<file path="src/rtl/hdmi_data_island_pkg.sv">
// Shared constants and helpers for the HDMI data island packet path.
// The BCH step is the single-bit LFSR update shared by the encoder and decoder.
package hdmi_data_island_pkg;

    localparam logic [7:0] BCH_POLY            = 8'h83;
    localparam int         PACKET_CLOCKS       = 32;
    localparam int         HEADER_DATA_BITS    = 24;
    localparam int         SUBPACKET_DATA_BITS = 56;
    localparam int         PARITY_BITS         = 8;

    localparam logic [0:0] STATE_IDLE      = 1'b0;
    localparam logic [0:0] STATE_RECEIVING = 1'b1;

    typedef logic [SUBPACKET_DATA_BITS-1:0] subpacket_t;

    function automatic logic [PARITY_BITS-1:0] bch_step(input logic [PARITY_BITS-1:0] p,
                                                        input logic d);
        logic f;
        f = d ^ p[0];
        return {1'b0, p[PARITY_BITS-1:1]} ^ (f ? BCH_POLY : 8'h00);
    endfunction

endpackage

</file>
<file path="src/rtl/bch_parity_accumulator.sv">
// Running BCH parity over a bit stream, BITS_PER_CLOCK bits per enabled clock, data[0] first.
// A clear on an enabled clock restarts from zero and still consumes that clock's bits.
module bch_parity_accumulator
    import hdmi_data_island_pkg::*;
#(
    parameter int BITS_PER_CLOCK = 1
) (
    input  logic                      clock,
    input  logic                      nReset,
    input  logic                      clear,
    input  logic                      enable,
    input  logic [BITS_PER_CLOCK-1:0] data,
    output logic [PARITY_BITS-1:0]    parity
);

    logic [PARITY_BITS-1:0] next_parity;

    always_comb begin
        next_parity = clear ? '0 : parity;
        for (int b = 0; b < BITS_PER_CLOCK; b++) begin
            next_parity = bch_step(next_parity, data[b]);
        end
    end

    always_ff @(posedge clock or negedge nReset) begin
        if (!nReset) begin
            parity <= '0;
        end else if (enable) begin
            parity <= next_parity;
        end else if (clear) begin
            parity <= '0;
        end
    end

endmodule

</file>
<file path="src/rtl/data_island_packet_deserializer.sv">
// Reassembles one HDMI data island packet (header + four subpackets) from TERC4 nibbles
// over 32 clocks and flags BCH parity mismatches per block.
module data_island_packet_deserializer
    import hdmi_data_island_pkg::*;
(
    input  logic        clock,
    input  logic        nReset,
    input  logic        dataIslandActive,
    input  logic [3:0]  terc4channel0,
    input  logic [3:0]  terc4channel1,
    input  logic [3:0]  terc4channel2,
    output logic [23:0] header,
    output logic [55:0] subpacket0,
    output logic [55:0] subpacket1,
    output logic [55:0] subpacket2,
    output logic [55:0] subpacket3,
    output logic        packetValid,
    output logic [4:0]  eccError,
    output logic        packetAborted,
    output logic        hsync,
    output logic        vsync
);

    logic [0:0]       state;
    logic [4:0]       count;
    logic [23:0]      hdr_data;
    subpacket_t [3:0] sp_data;
    logic [6:0]       hdr_par_rx;
    logic [3:0][5:0]  sp_par_rx;
    logic [7:0]       hdr_par_calc;
    logic [3:0][7:0]  sp_par_calc;

    logic       start, receiving, capture, complete, abort, hdr_en, sp_en;
    logic [4:0] bit_idx;

    // A start marker always means "this clock is bit 0", even mid-packet.
    assign start     = dataIslandActive && !terc4channel0[3];
    assign receiving = (state == STATE_RECEIVING);
    assign capture   = dataIslandActive && (start || receiving);
    assign bit_idx   = start ? 5'd0 : count;
    assign complete  = receiving && dataIslandActive && !start && (count == 5'(PACKET_CLOCKS - 1));
    assign abort     = receiving && (!dataIslandActive || start);
    assign hdr_en    = capture && (bit_idx < 5'(HEADER_DATA_BITS));
    assign sp_en     = capture && (bit_idx < 5'(SUBPACKET_DATA_BITS / 2));

    bch_parity_accumulator #(.BITS_PER_CLOCK(1)) u_hdr_bch (
        .clock  (clock),
        .nReset (nReset),
        .clear  (start),
        .enable (hdr_en),
        .data   (terc4channel0[2]),
        .parity (hdr_par_calc)
    );

    for (genvar i = 0; i < 4; i++) begin : g_sp
        bch_parity_accumulator #(.BITS_PER_CLOCK(2)) u_sp_bch (
            .clock  (clock),
            .nReset (nReset),
            .clear  (start),
            .enable (sp_en),
            .data   ({terc4channel2[i], terc4channel1[i]}),
            .parity (sp_par_calc[i])
        );
    end

    // Received parity fills from the top so the first parity bit lands at bit 0;
    // the final bit arrives on the completion clock and is merged combinationally.
    always_ff @(posedge clock or negedge nReset) begin
        if (!nReset) begin
            hdr_data   <= '0;
            sp_data    <= '0;
            hdr_par_rx <= '0;
            sp_par_rx  <= '0;
        end else if (capture && !complete) begin
            if (hdr_en) begin
                hdr_data[bit_idx] <= terc4channel0[2];
            end else begin
                hdr_par_rx <= {terc4channel0[2], hdr_par_rx[6:1]};
            end
            for (int i = 0; i < 4; i++) begin
                if (sp_en) begin
                    sp_data[i][{bit_idx, 1'b0} +: 2] <= {terc4channel2[i], terc4channel1[i]};
                end else begin
                    sp_par_rx[i] <= {terc4channel2[i], terc4channel1[i], sp_par_rx[i][5:2]};
                end
            end
        end
    end

    always_ff @(posedge clock or negedge nReset) begin
        if (!nReset) begin
            state         <= STATE_IDLE;
            count         <= '0;
            header        <= '0;
            subpacket0    <= '0;
            subpacket1    <= '0;
            subpacket2    <= '0;
            subpacket3    <= '0;
            eccError      <= '0;
            packetValid   <= 1'b0;
            packetAborted <= 1'b0;
        end else begin
            packetValid   <= complete;
            packetAborted <= abort;
            if (complete) begin
                state      <= STATE_IDLE;
                count      <= '0;
                header     <= hdr_data;
                subpacket0 <= sp_data[0];
                subpacket1 <= sp_data[1];
                subpacket2 <= sp_data[2];
                subpacket3 <= sp_data[3];
                eccError[0] <= hdr_par_calc != {terc4channel0[2], hdr_par_rx};
                for (int i = 0; i < 4; i++) begin
                    eccError[1+i] <= sp_par_calc[i] !=
                                     {terc4channel2[i], terc4channel1[i], sp_par_rx[i]};
                end
            end else if (capture) begin
                state <= STATE_RECEIVING;
                count <= bit_idx + 5'd1;
            end else begin
                state <= STATE_IDLE;
                count <= '0;
            end
        end
    end

    always_ff @(posedge clock or negedge nReset) begin
        if (!nReset) begin
            hsync <= 1'b0;
            vsync <= 1'b0;
        end else if (dataIslandActive) begin
            hsync <= terc4channel0[0];
            vsync <= terc4channel0[1];
        end
    end

endmodule

</file>
<file path="config.mk">
export PLATFORM = ihp-sg13g2
export DESIGN_NAME = data_island_packet_deserializer
export DESIGN_NICKNAME = d
export VERILOG_FILES = /design/src/rtl/hdmi_data_island_pkg.sv /design/src/rtl/bch_parity_accumulator.sv /design/src/rtl/data_island_packet_deserializer.sv
export SDC_FILE = /design/constraint.sdc
export NUM_CORES = 1
export LEC_CHECK = 0
export BUFFER_PORTS_ARGS = -buffer_cell sg13g2_buf_2
export CORE_ASPECT_RATIO = 0.8
export CORE_MARGIN = 20
export CORE_UTILIZATION = 56
export CTS_CLUSTER_DIAMETER = 120
export DETAILED_ROUTE_END_ITERATION = 12
export PLACE_DENSITY = 0.8
export SETUP_SLACK_MARGIN = 0.15
export SYNTH_ARGS = -nofsm -noshare
export SYNTH_HDL_FRONTEND = slang
export SYNTH_SLANG_ARGS = --single-unit
</file>
<file path="constraint.sdc">
create_clock -name clock -period 3.79 [get_ports clock]
set_input_delay 0.758 -clock clock [delete_from_list [all_inputs] [get_ports clock]]
set_output_delay 0.758 -clock clock [all_outputs]
set_load 0.02 [all_outputs]
</file>
======== After elaboration in Yosys (flattened, before gate mapping) ========
Index checks and enable logic that the tools add are counted.
cells by class
  magnitude comparators ................... 4
  multiplexer cells ....................... 31
  bitwise operators ....................... 20
  reduce and logical (&&, ||, !) cells .... 20
  shifts and indexed selects .............. 5
  equality and inequality tests ........... 6
  add/sub/neg operators ................... 2
operators with widths
  kind                    number
  $bwmux 56               4
  $shiftx 2x8->56         4
  $mux 8                  19
  $xor 7x8->8             9
  $shift 2x8->56 const A  1
  $ne 8x8->1              5
  $bwmux 24               1
  $mux 5                  3
  $logic_and 1x1->1       10
  $lt 5x5->1 const B      2
  $xor 1x1->1             9
  $neg 6->8               1
  $reduce_and 2->1        4
  $lt 5x6->1 const B      1
  $add 5x1->5 const B     1
  $demux 1 s5             1
  $eq 5x5->1 const B      1
  $ge 5x1->1 const B      1
  $logic_not 1->1         4
  $mux 1                  3
  $logic_or 1x1->1        2
  $not 1->1               2
word-level totals
  input port bits ......................... 15
  register bits ........................... 582
  output and inout port bits .............. 257
  logic and storage cells ................. 115

======== Depth between registers and ports, before layout ========
Gate-level depths: netlist (run 1).
  word-level depth ........................ 10
  mapped depth ............................ 10
  gate-level depth less buffers ........... 5

======== Modules after synthesis ========
Synthesis (run 1) repeated with hierarchy kept, for this count alone.
second synthesis, totals
  cell total of the unflattened synthesis .. 1778
  area, all modules ....................... 44586.7 um^2
modules (own cells, without submodules)
  module                                          area an instance (um^2)  times used  cells an instance  sequential area each (um^2)
  data_island_packet_deserializer                 40698.8                  1           1531               26551.9
  bch_parity_accumulator at g_sp[0].u_sp_bch ...  781.9                    4           50                 391.9
  bch_parity_accumulator at u_hdr_bch             760.2                    1           47                 391.9

======== Least setup slack after synthesis (run 1) ========
OpenSTA, ideal clock, no wires.
  path kind ............................... input port to flip-flop
  from .................................... input port terc4channel0[3]
  to ...................................... register header[0]
  path buffers ............................ 6
  slack ................................... 2.027 ns
  stages .................................. 9
  required time ........................... 3.668 ns
  library setup time ...................... 0.122 ns
  arrival time ............................ 1.641 ns
  path through ............................ buf_8 > nand3_1 > buf_4 > buf_8 > nor3_2 > buf_2 > buf_8 > buf_4 > mux2_1
between the ends
  cells in the longest elaborated chain, start to end .. 5
ends and longest elaborated chain
  element                         RTL line                                text
  start, declared                 data_island_packet_deserializer.sv:9    input logic [3:0] terc4channel0,
  $logic_not 1->1                 data_island_packet_deserializer.sv:37   assign start = dataIslandActive && !terc4channel0[3];
  $logic_and 1x1->1               data_island_packet_deserializer.sv:37
  $logic_not 1->1                 data_island_packet_deserializer.sv:41   assign complete = receiving && dataIslandActive && !start && (count == 5'(PACKET_CLOCKS - 1));
  $logic_and 1x1->1 (2 in a row)  data_island_packet_deserializer.sv:41
  end signal, assigned            data_island_packet_deserializer.sv:108  header <= hdr_data;
  end, declared                   data_island_packet_deserializer.sv:12   output logic [23:0] header,
Every way passes these cells.
A chain may end at the register's enable or synchronous reset.

======== Worst setup path after layout (run 1) ========
  from .................................... input port terc4channel0[3]
  to ...................................... register sp_data[100] in the netlist's numbering
between the ends
  cells in the longest elaborated chain, start to end .. 8
  elaborated cells on any way between the ends .. 17
  classes of those cells .................. add/sub (1); order compare (1); shift (2); mux (2); reduce/logical (11)
ends and longest elaborated chain
  element                                                            RTL line                               text
  $logic_not 1->1 *                                                  data_island_packet_deserializer.sv:37
  $logic_and 1x1->1 *                                                data_island_packet_deserializer.sv:37
  parallel branches: the longest is 6 deep, another holds $neg 6->8  -
  end signal, assigned by index                                      data_island_packet_deserializer.sv:82  sp_data[i][{bit_idx, 1'b0} +: 2] <= {terc4channel2[i], terc4channel1[i]};
  end, declared                                                      data_island_packet_deserializer.sv:27  subpacket_t [3:0] sp_data;
Mark *: on every way between the ends.

==> results of run 1 <==
-- cells by family after synthesis --
| group | after synthesis |
|---|---|
| multiplexers | 477 |
| flip-flops | 582 |
| XOR/XNOR | 72 |
| buffers and inverters | 176 |
| AO/OA/AOI/OAI | 118 |
| AND/OR/NAND/NOR | 271 |
-- where the power goes --
part / internal, µW / switching, µW
Combinational: 200 / 303
Clock: 3710 / 1800
Sequential: 8520 / 103
-- sequential cells by signal (all words and copies together), names as in the netlist --
name	cells
sp_data	224
subpacket0	56
subpacket1	56
subpacket2	56
subpacket3	56
g_sp.u_sp_bch.parity	32
hdr_data	24
header	24
sp_par_rx	24
u_hdr_bch.parity	8
hdr_par_rx	7
count	5
eccError	5
hsync	1
packetAborted	1
packetValid	1
receiving	1
vsync	1
-- final timing paths --
| kind | to | cells past startpoint | slack [ps] |
|---|---|---|---|
| worst max-delay path | sp_data[100] | 8 | 1470 |
| worst min register to register | sp_data[134] | 2 | 280 |
| max in group asynchronous | subpacket3[27] | 6 | 1910 |
| min in group asynchronous | subpacket3[48] | 1 | 700 |
| worst max register to register | sp_data[59] | 6 | 1730 |
| worst min-delay path | sp_data[134] | 2 | 280 |
-- through the flow --
| step | util [%] | area, µm² | hold slack [ps] | cells | setup slack (ps) |
|---|---|---|---|---|---|
| 2_1_floorplan | - | 43700 | 262 | 1696 | 2030 |
| 3_3_place_gp | 59.9 | 45900 | 272 | 2034 | 1350 |
| 3_5_place_dp | 59.9 | 45900 | 277 | 2034 | 1230 |
| 4_1_cts | 65.6 | 50300 | 283 | 2132 | 1540 |
| 5_1_grt | 65.6 | 50300 | 297 | 2132 | 1370 |
| 6_report | 65.6 | 50300 | 283 | 2132 | 1470 |
-- critical path: stages --
cell     delay (ps)
buf_2           110
buf_1           160
nor2b_2         100
buf_1           150
nor3_1          270
nand4_1         550
buf_1           250
mux2_1          160
-- placed cells by master (no fill, tap or decap), drive strengths merged, types with 2 or more instances in the layout --
master / instances
and4: 2
nand4: 19
o21ai: 83
nor2b: 6
or2: 4
dfrbpq: 582
nand2: 133
and3: 5
buf: 600
inv: 12
xor2: 8
mux2: 477
and2: 26
nand2b: 10
nor4: 3
nor3: 10
a21o: 2
a21oi: 33
xnor2: 64
nand3: 31
nor2: 20
-- per-layer routing --
metal   share of wire [%]  wire [µm]  GRT usage, %
Metal2                 49      42800          24.4
Metal3                 49      42300          19.2
Metal4                1.9       1650         0.205
Metal5               0.13        116             0
-- final cells by class --
class,instances,area (µm²),share of cell area [%]
sequential,582,28500,56.7
inverter,11,59.9,0.119
clock inverter,1,7.26,0.0144
clock buffer,97,4400,8.75
multi-input combinational,938,13100,26.1
timing repair buffer,503,4170,8.30
-- Yosys cell counts, drive strengths merged --
cell	n	share of area [%]
a21oi	33	0.72
dfrbpq	582	65
nor2b	6	0.13
or4	1	0.033
o21ai	83	1.7
inv	11	0.14
nand4	19	0.47
buf	165	4.6
nand3b	1	0.029
a21o	2	0.058
and2	26	0.54
xnor2	64	2.1
nand2b	10	0.22
nand3	31	0.64
nor2	20	0.33
or2	4	0.083
mux2	477	20
nor4	3	0.10
nand2	133	2.2
and3	5	0.15
nor3	10	0.29
and4	2	0.066
xor2	8	0.27
==> results.toml, run 1 <==
[outcome]
status = "finished with violations"
violations = "max-fanout violations"

[yosys]
synth_nets = 1711
synthXorXnorAreaFrac_pct = 2.39
synth.mux.area_fraction_pct = 19.8
netlist_area_um2 = 43700
synth_comb_area_leader = "multiplexers"
synth-simple-area-share_pct = 5.33
avgSynthCellArea_um2 = 25.8
synth_warnings = 1
postSynthCellCount = 1696
synth_compound_area_share_pct = 2.50
yosysUniqueCellTypes = 34
ys_seq_area_share_pct = 65.2
synth-seq-cells = 582

[timing]
fin_skew_ps = 7.90
tns_ps = 0
tightest_slew_ps = 674
drv_fanout = 1
hold_viol = 0
max_freq_mhz = 431
slew_violations = 0
min_period_ps = 2320
relSlewSlack_pct = 73.1
finalSetupViolCount = 0
fin_crit_sh_pct = 61.2
grt_setup_unrepaired = "no"

[clock_tree]
path_clk_slew_ps = 20
numClockSinks = 582
insertion_delay_ps = 320
clockBufferDepth = 3
cts_tree = "built"
root_buffer = "buf_16"
cts-resized-gates = 0
cts_setup_buffers = 0
htree_levels = 4
cts_buffers = 90
hold_buffers = 0

[cells_and_area]
diodes = 0
fill_cells = 3169
nets = 2141
syn_to_final_growth_pct = 15.0
drive_gt1_share_pct = 19.0

[grt]
track_usage_pct = 10.9
grt_pass1_vias = 15500
grt_max_degree = 17
antenna_found_initial = 0
gr-total-overflow = 0
grt_pass1_wl_um = 127000

[setup_path]
cp.arrival_ps = 2520
worstSetupStartpoint = "terc4channel0[3]"
endpoint_kind = "register"
critPathMaxFanout = 8
r2r-start = "count[0]"
worst_ep_required_time_ps = 3990
critical_path_class = "input port to register"
cp-start-kind = "input port"

[detailed_routing]
drt_iter0_drc = 644
drc = 0
wl_per_cell_um = 40.7
vias_per_cell = 6.75
ant_nets = 0
first_pass_iters = 5
wirelength_um = 86900
vias = 14400

[die]
num_rows = 65
die-area_um2 = 102000
die_w_um = 352
die_height_um = 290
core_um2 = 76700
start_util_pct = 57.0
tapCellCount = 0
pin_count = 272

[power]
peakVddDrop_uv = 10600
power.total_uw = 14600
powerDensity_nw_per_um2 = 291
p_leak_uw = 2.08

[place]
place_hpwl_um = 66100
place.gp.congestion = 0.545
io_buffers = 271

[job]
drv_cap = 0

[hold_path]
hold_path.class = "register to register"
holdCritStartpoint = "sp_data[134]"
(Power assumes the default switching activity.)
==> inputs of run 2 (changes only) <==
Settings changed: CORE_UTILIZATION 56 to 52, PLACE_DENSITY 0.8 to 0.78.
Clock period 3.79 ns to 1.95 ns, I/O delays scaled along.
==> run 2 against run 1 <==
  * The flow still finishes with violations (max-fanout violations)
  * Critical path depth is 1 lower
  * Final cell count increased by 2.5%
  * Hold slack worse by 29 ps
  * Worst setup slack lost 1200 ps
  * Clock skew fell by 1.0 ps
  * Via count up 1.7%
  * Non-clock buffer count increased by 54
  * Sequential share of layout area decreased by 1.0 points
  * Largest power group unchanged
==> results.toml, run 2 (synthesis results as in run 1) <==
[detailed_routing]
drt_iter0_drc = 870
metal2_length_um = 48200
first_pass_iters = 4
vias = 14600
wl_per_cell_um = 40.1
wirelength_um = 87800
dr_wl_metal4_um = 1620
drc = 0
vias_per_cell = 6.69
ant_nets = 0
dr_wl_metal3_um = 37900

[clock_tree]
clockBufferDepth = 3
numClockSinks = 582
cts_setup_buffers = 0
insertion_delay_ps = 320
htree_levels = 4
cts_buffers = 90
path_clk_slew_ps = 20
hold_buffers = 0
cts-resized-gates = 0
cts_tree = "built"
root_buffer = "buf_16"

[power]
peakVddDrop_uv = 16900
powerDensity_nw_per_um2 = 557
power.total_uw = 28500
p_int_uw = 24200
p_switching_uw = 4310
power_frac_seq_pct = 58.8
clock_power_share_pct = 37.7
swShare_pct = 15.1
p_leak_uw = 2.36
comb_power_share_pct = 3.6

[setup_path]
endpoint_kind = "register"
worst_ep_required_time_ps = 2150
cp.arrival_ps = 1910
cp-start-kind = "register"
critPathMaxFanout = 8
critical_path_class = "register to register"

[die]
num_rows = 67
die_height_um = 299
pin_count = 272
start_util_pct = 53.3
core_um2 = 82100
die-area_um2 = 109000
die_w_um = 364
tapCellCount = 0

[cells_and_area]
nets = 2195
syn_to_final_growth_pct = 17.1
instances_no_fill = 2186
drive_gt1_share_pct = 22.0
largest_register_ffs = 224
regMostFlops = "sp_data"
diodes = 0
mostFrequentLayoutCells = "582 x dfrbpq_1, 468 x mux2_1, 325 x buf_2"
layout_commonest_cell = "dfrbpq_1"
design_area_um2 = 51200

[outcome]
violations = "max-fanout violations"
status = "finished with violations"

[grt]
antenna_found_initial = 0
gr-total-overflow = 0
track_usage_pct = 10.3
grt_pass1_wl_um = 128000
grt_max_degree = 17
grt_pass1_vias = 15500

[timing]
hold_viol = 0
fin_crit_sh_pct = 88.0
grt_setup_unrepaired = "no"
tightest_slew_ps = 411
holdWs_ps = 254
slew_violations = 0
fin_skew_ps = 6.88
drv_fanout = 1
finalSetupViolCount = 0
min_period_ps = 1720
max_freq_mhz = 583
tns_ps = 0
relSlewSlack_pct = 83.6

[place]
placed_cell_area_um2 = 46800
io_buffers = 271
place_hpwl_um = 66700
place.gp.congestion = 0.506
dp.cells = 2086

[hold_path]
hold_path.class = "input port to register"

[job]
drv_cap = 0
-- run 2: power by group through the flow --
| stage | Clock (µW) | Sequential, µW | Combinational (µW) |
|---|---|---|---|
| final | 10700 | 16800 | 1020 |
| after global routing | 11200 | 16800 | 1120 |
| after CTS | 10700 | 16800 | 1020 |
| after detailed placement | 0 | 16900 | 1010 |
| after global placement | 0 | 16900 | 974 |
| after floorplan | 0 | 16800 | 704 |
-- run 2: path summary, 6_finish.rpt --
check                                 startpoint  slack [ps]        endpoint  cells past startpoint
max in group asynchronous                 nReset         840    sp_data[114]                      4
worst min-delay path            terc4channel0[3]         250   packetAborted                      2
worst max register to register          count[0]         230     sp_data[91]                      7
min in group asynchronous                 nReset         480  subpacket3[46]                      2
worst max-delay path                    count[0]         230     sp_data[91]                      7
worst min register to register       sp_data[12]         280     sp_data[12]                      2
-- run 2: worst max-delay path, stage by stage (launching register included) --
cell and delay [ps]:
dfrbpq_1 200, buf_1 160, nand2b_1 180, nor3_1 370
nand4_1 180, buf_1 180, buf_2 180, mux2_1 160
-- run 2: layer usage --
| metal | part of all wire [%] | track usage (%) |
|---|---|---|
| Metal2 | 55 | 26.0 |
| Metal3 | 43 | 16.1 |
| Metal4 | 1.8 | 0.00779 |
| Metal5 | 0.082 | 0.0187 |
-- run 2: cell type report --
cell class	count	area (µm²)
Inverter	11	59.9
Clock buffer	97	4400
Sequential cell	582	28500
Clock inverter	1	7.26
Fill cell	3618	30900
Timing Repair Buffer	557	5090
Multi-Input combinational cell	938	13100
-- run 2: per-stage QoR --
| stage | setup WS [ps] | utilization (%) |
|---|---|---|
| global placement | 102 | 57.0 |
| floorplan | 555 | - |
| finish | 234 | 62.4 |
| detailed placement | 68.9 | 57.0 |
| CTS | 312 | 62.4 |
| global route | 187 | 62.4 |
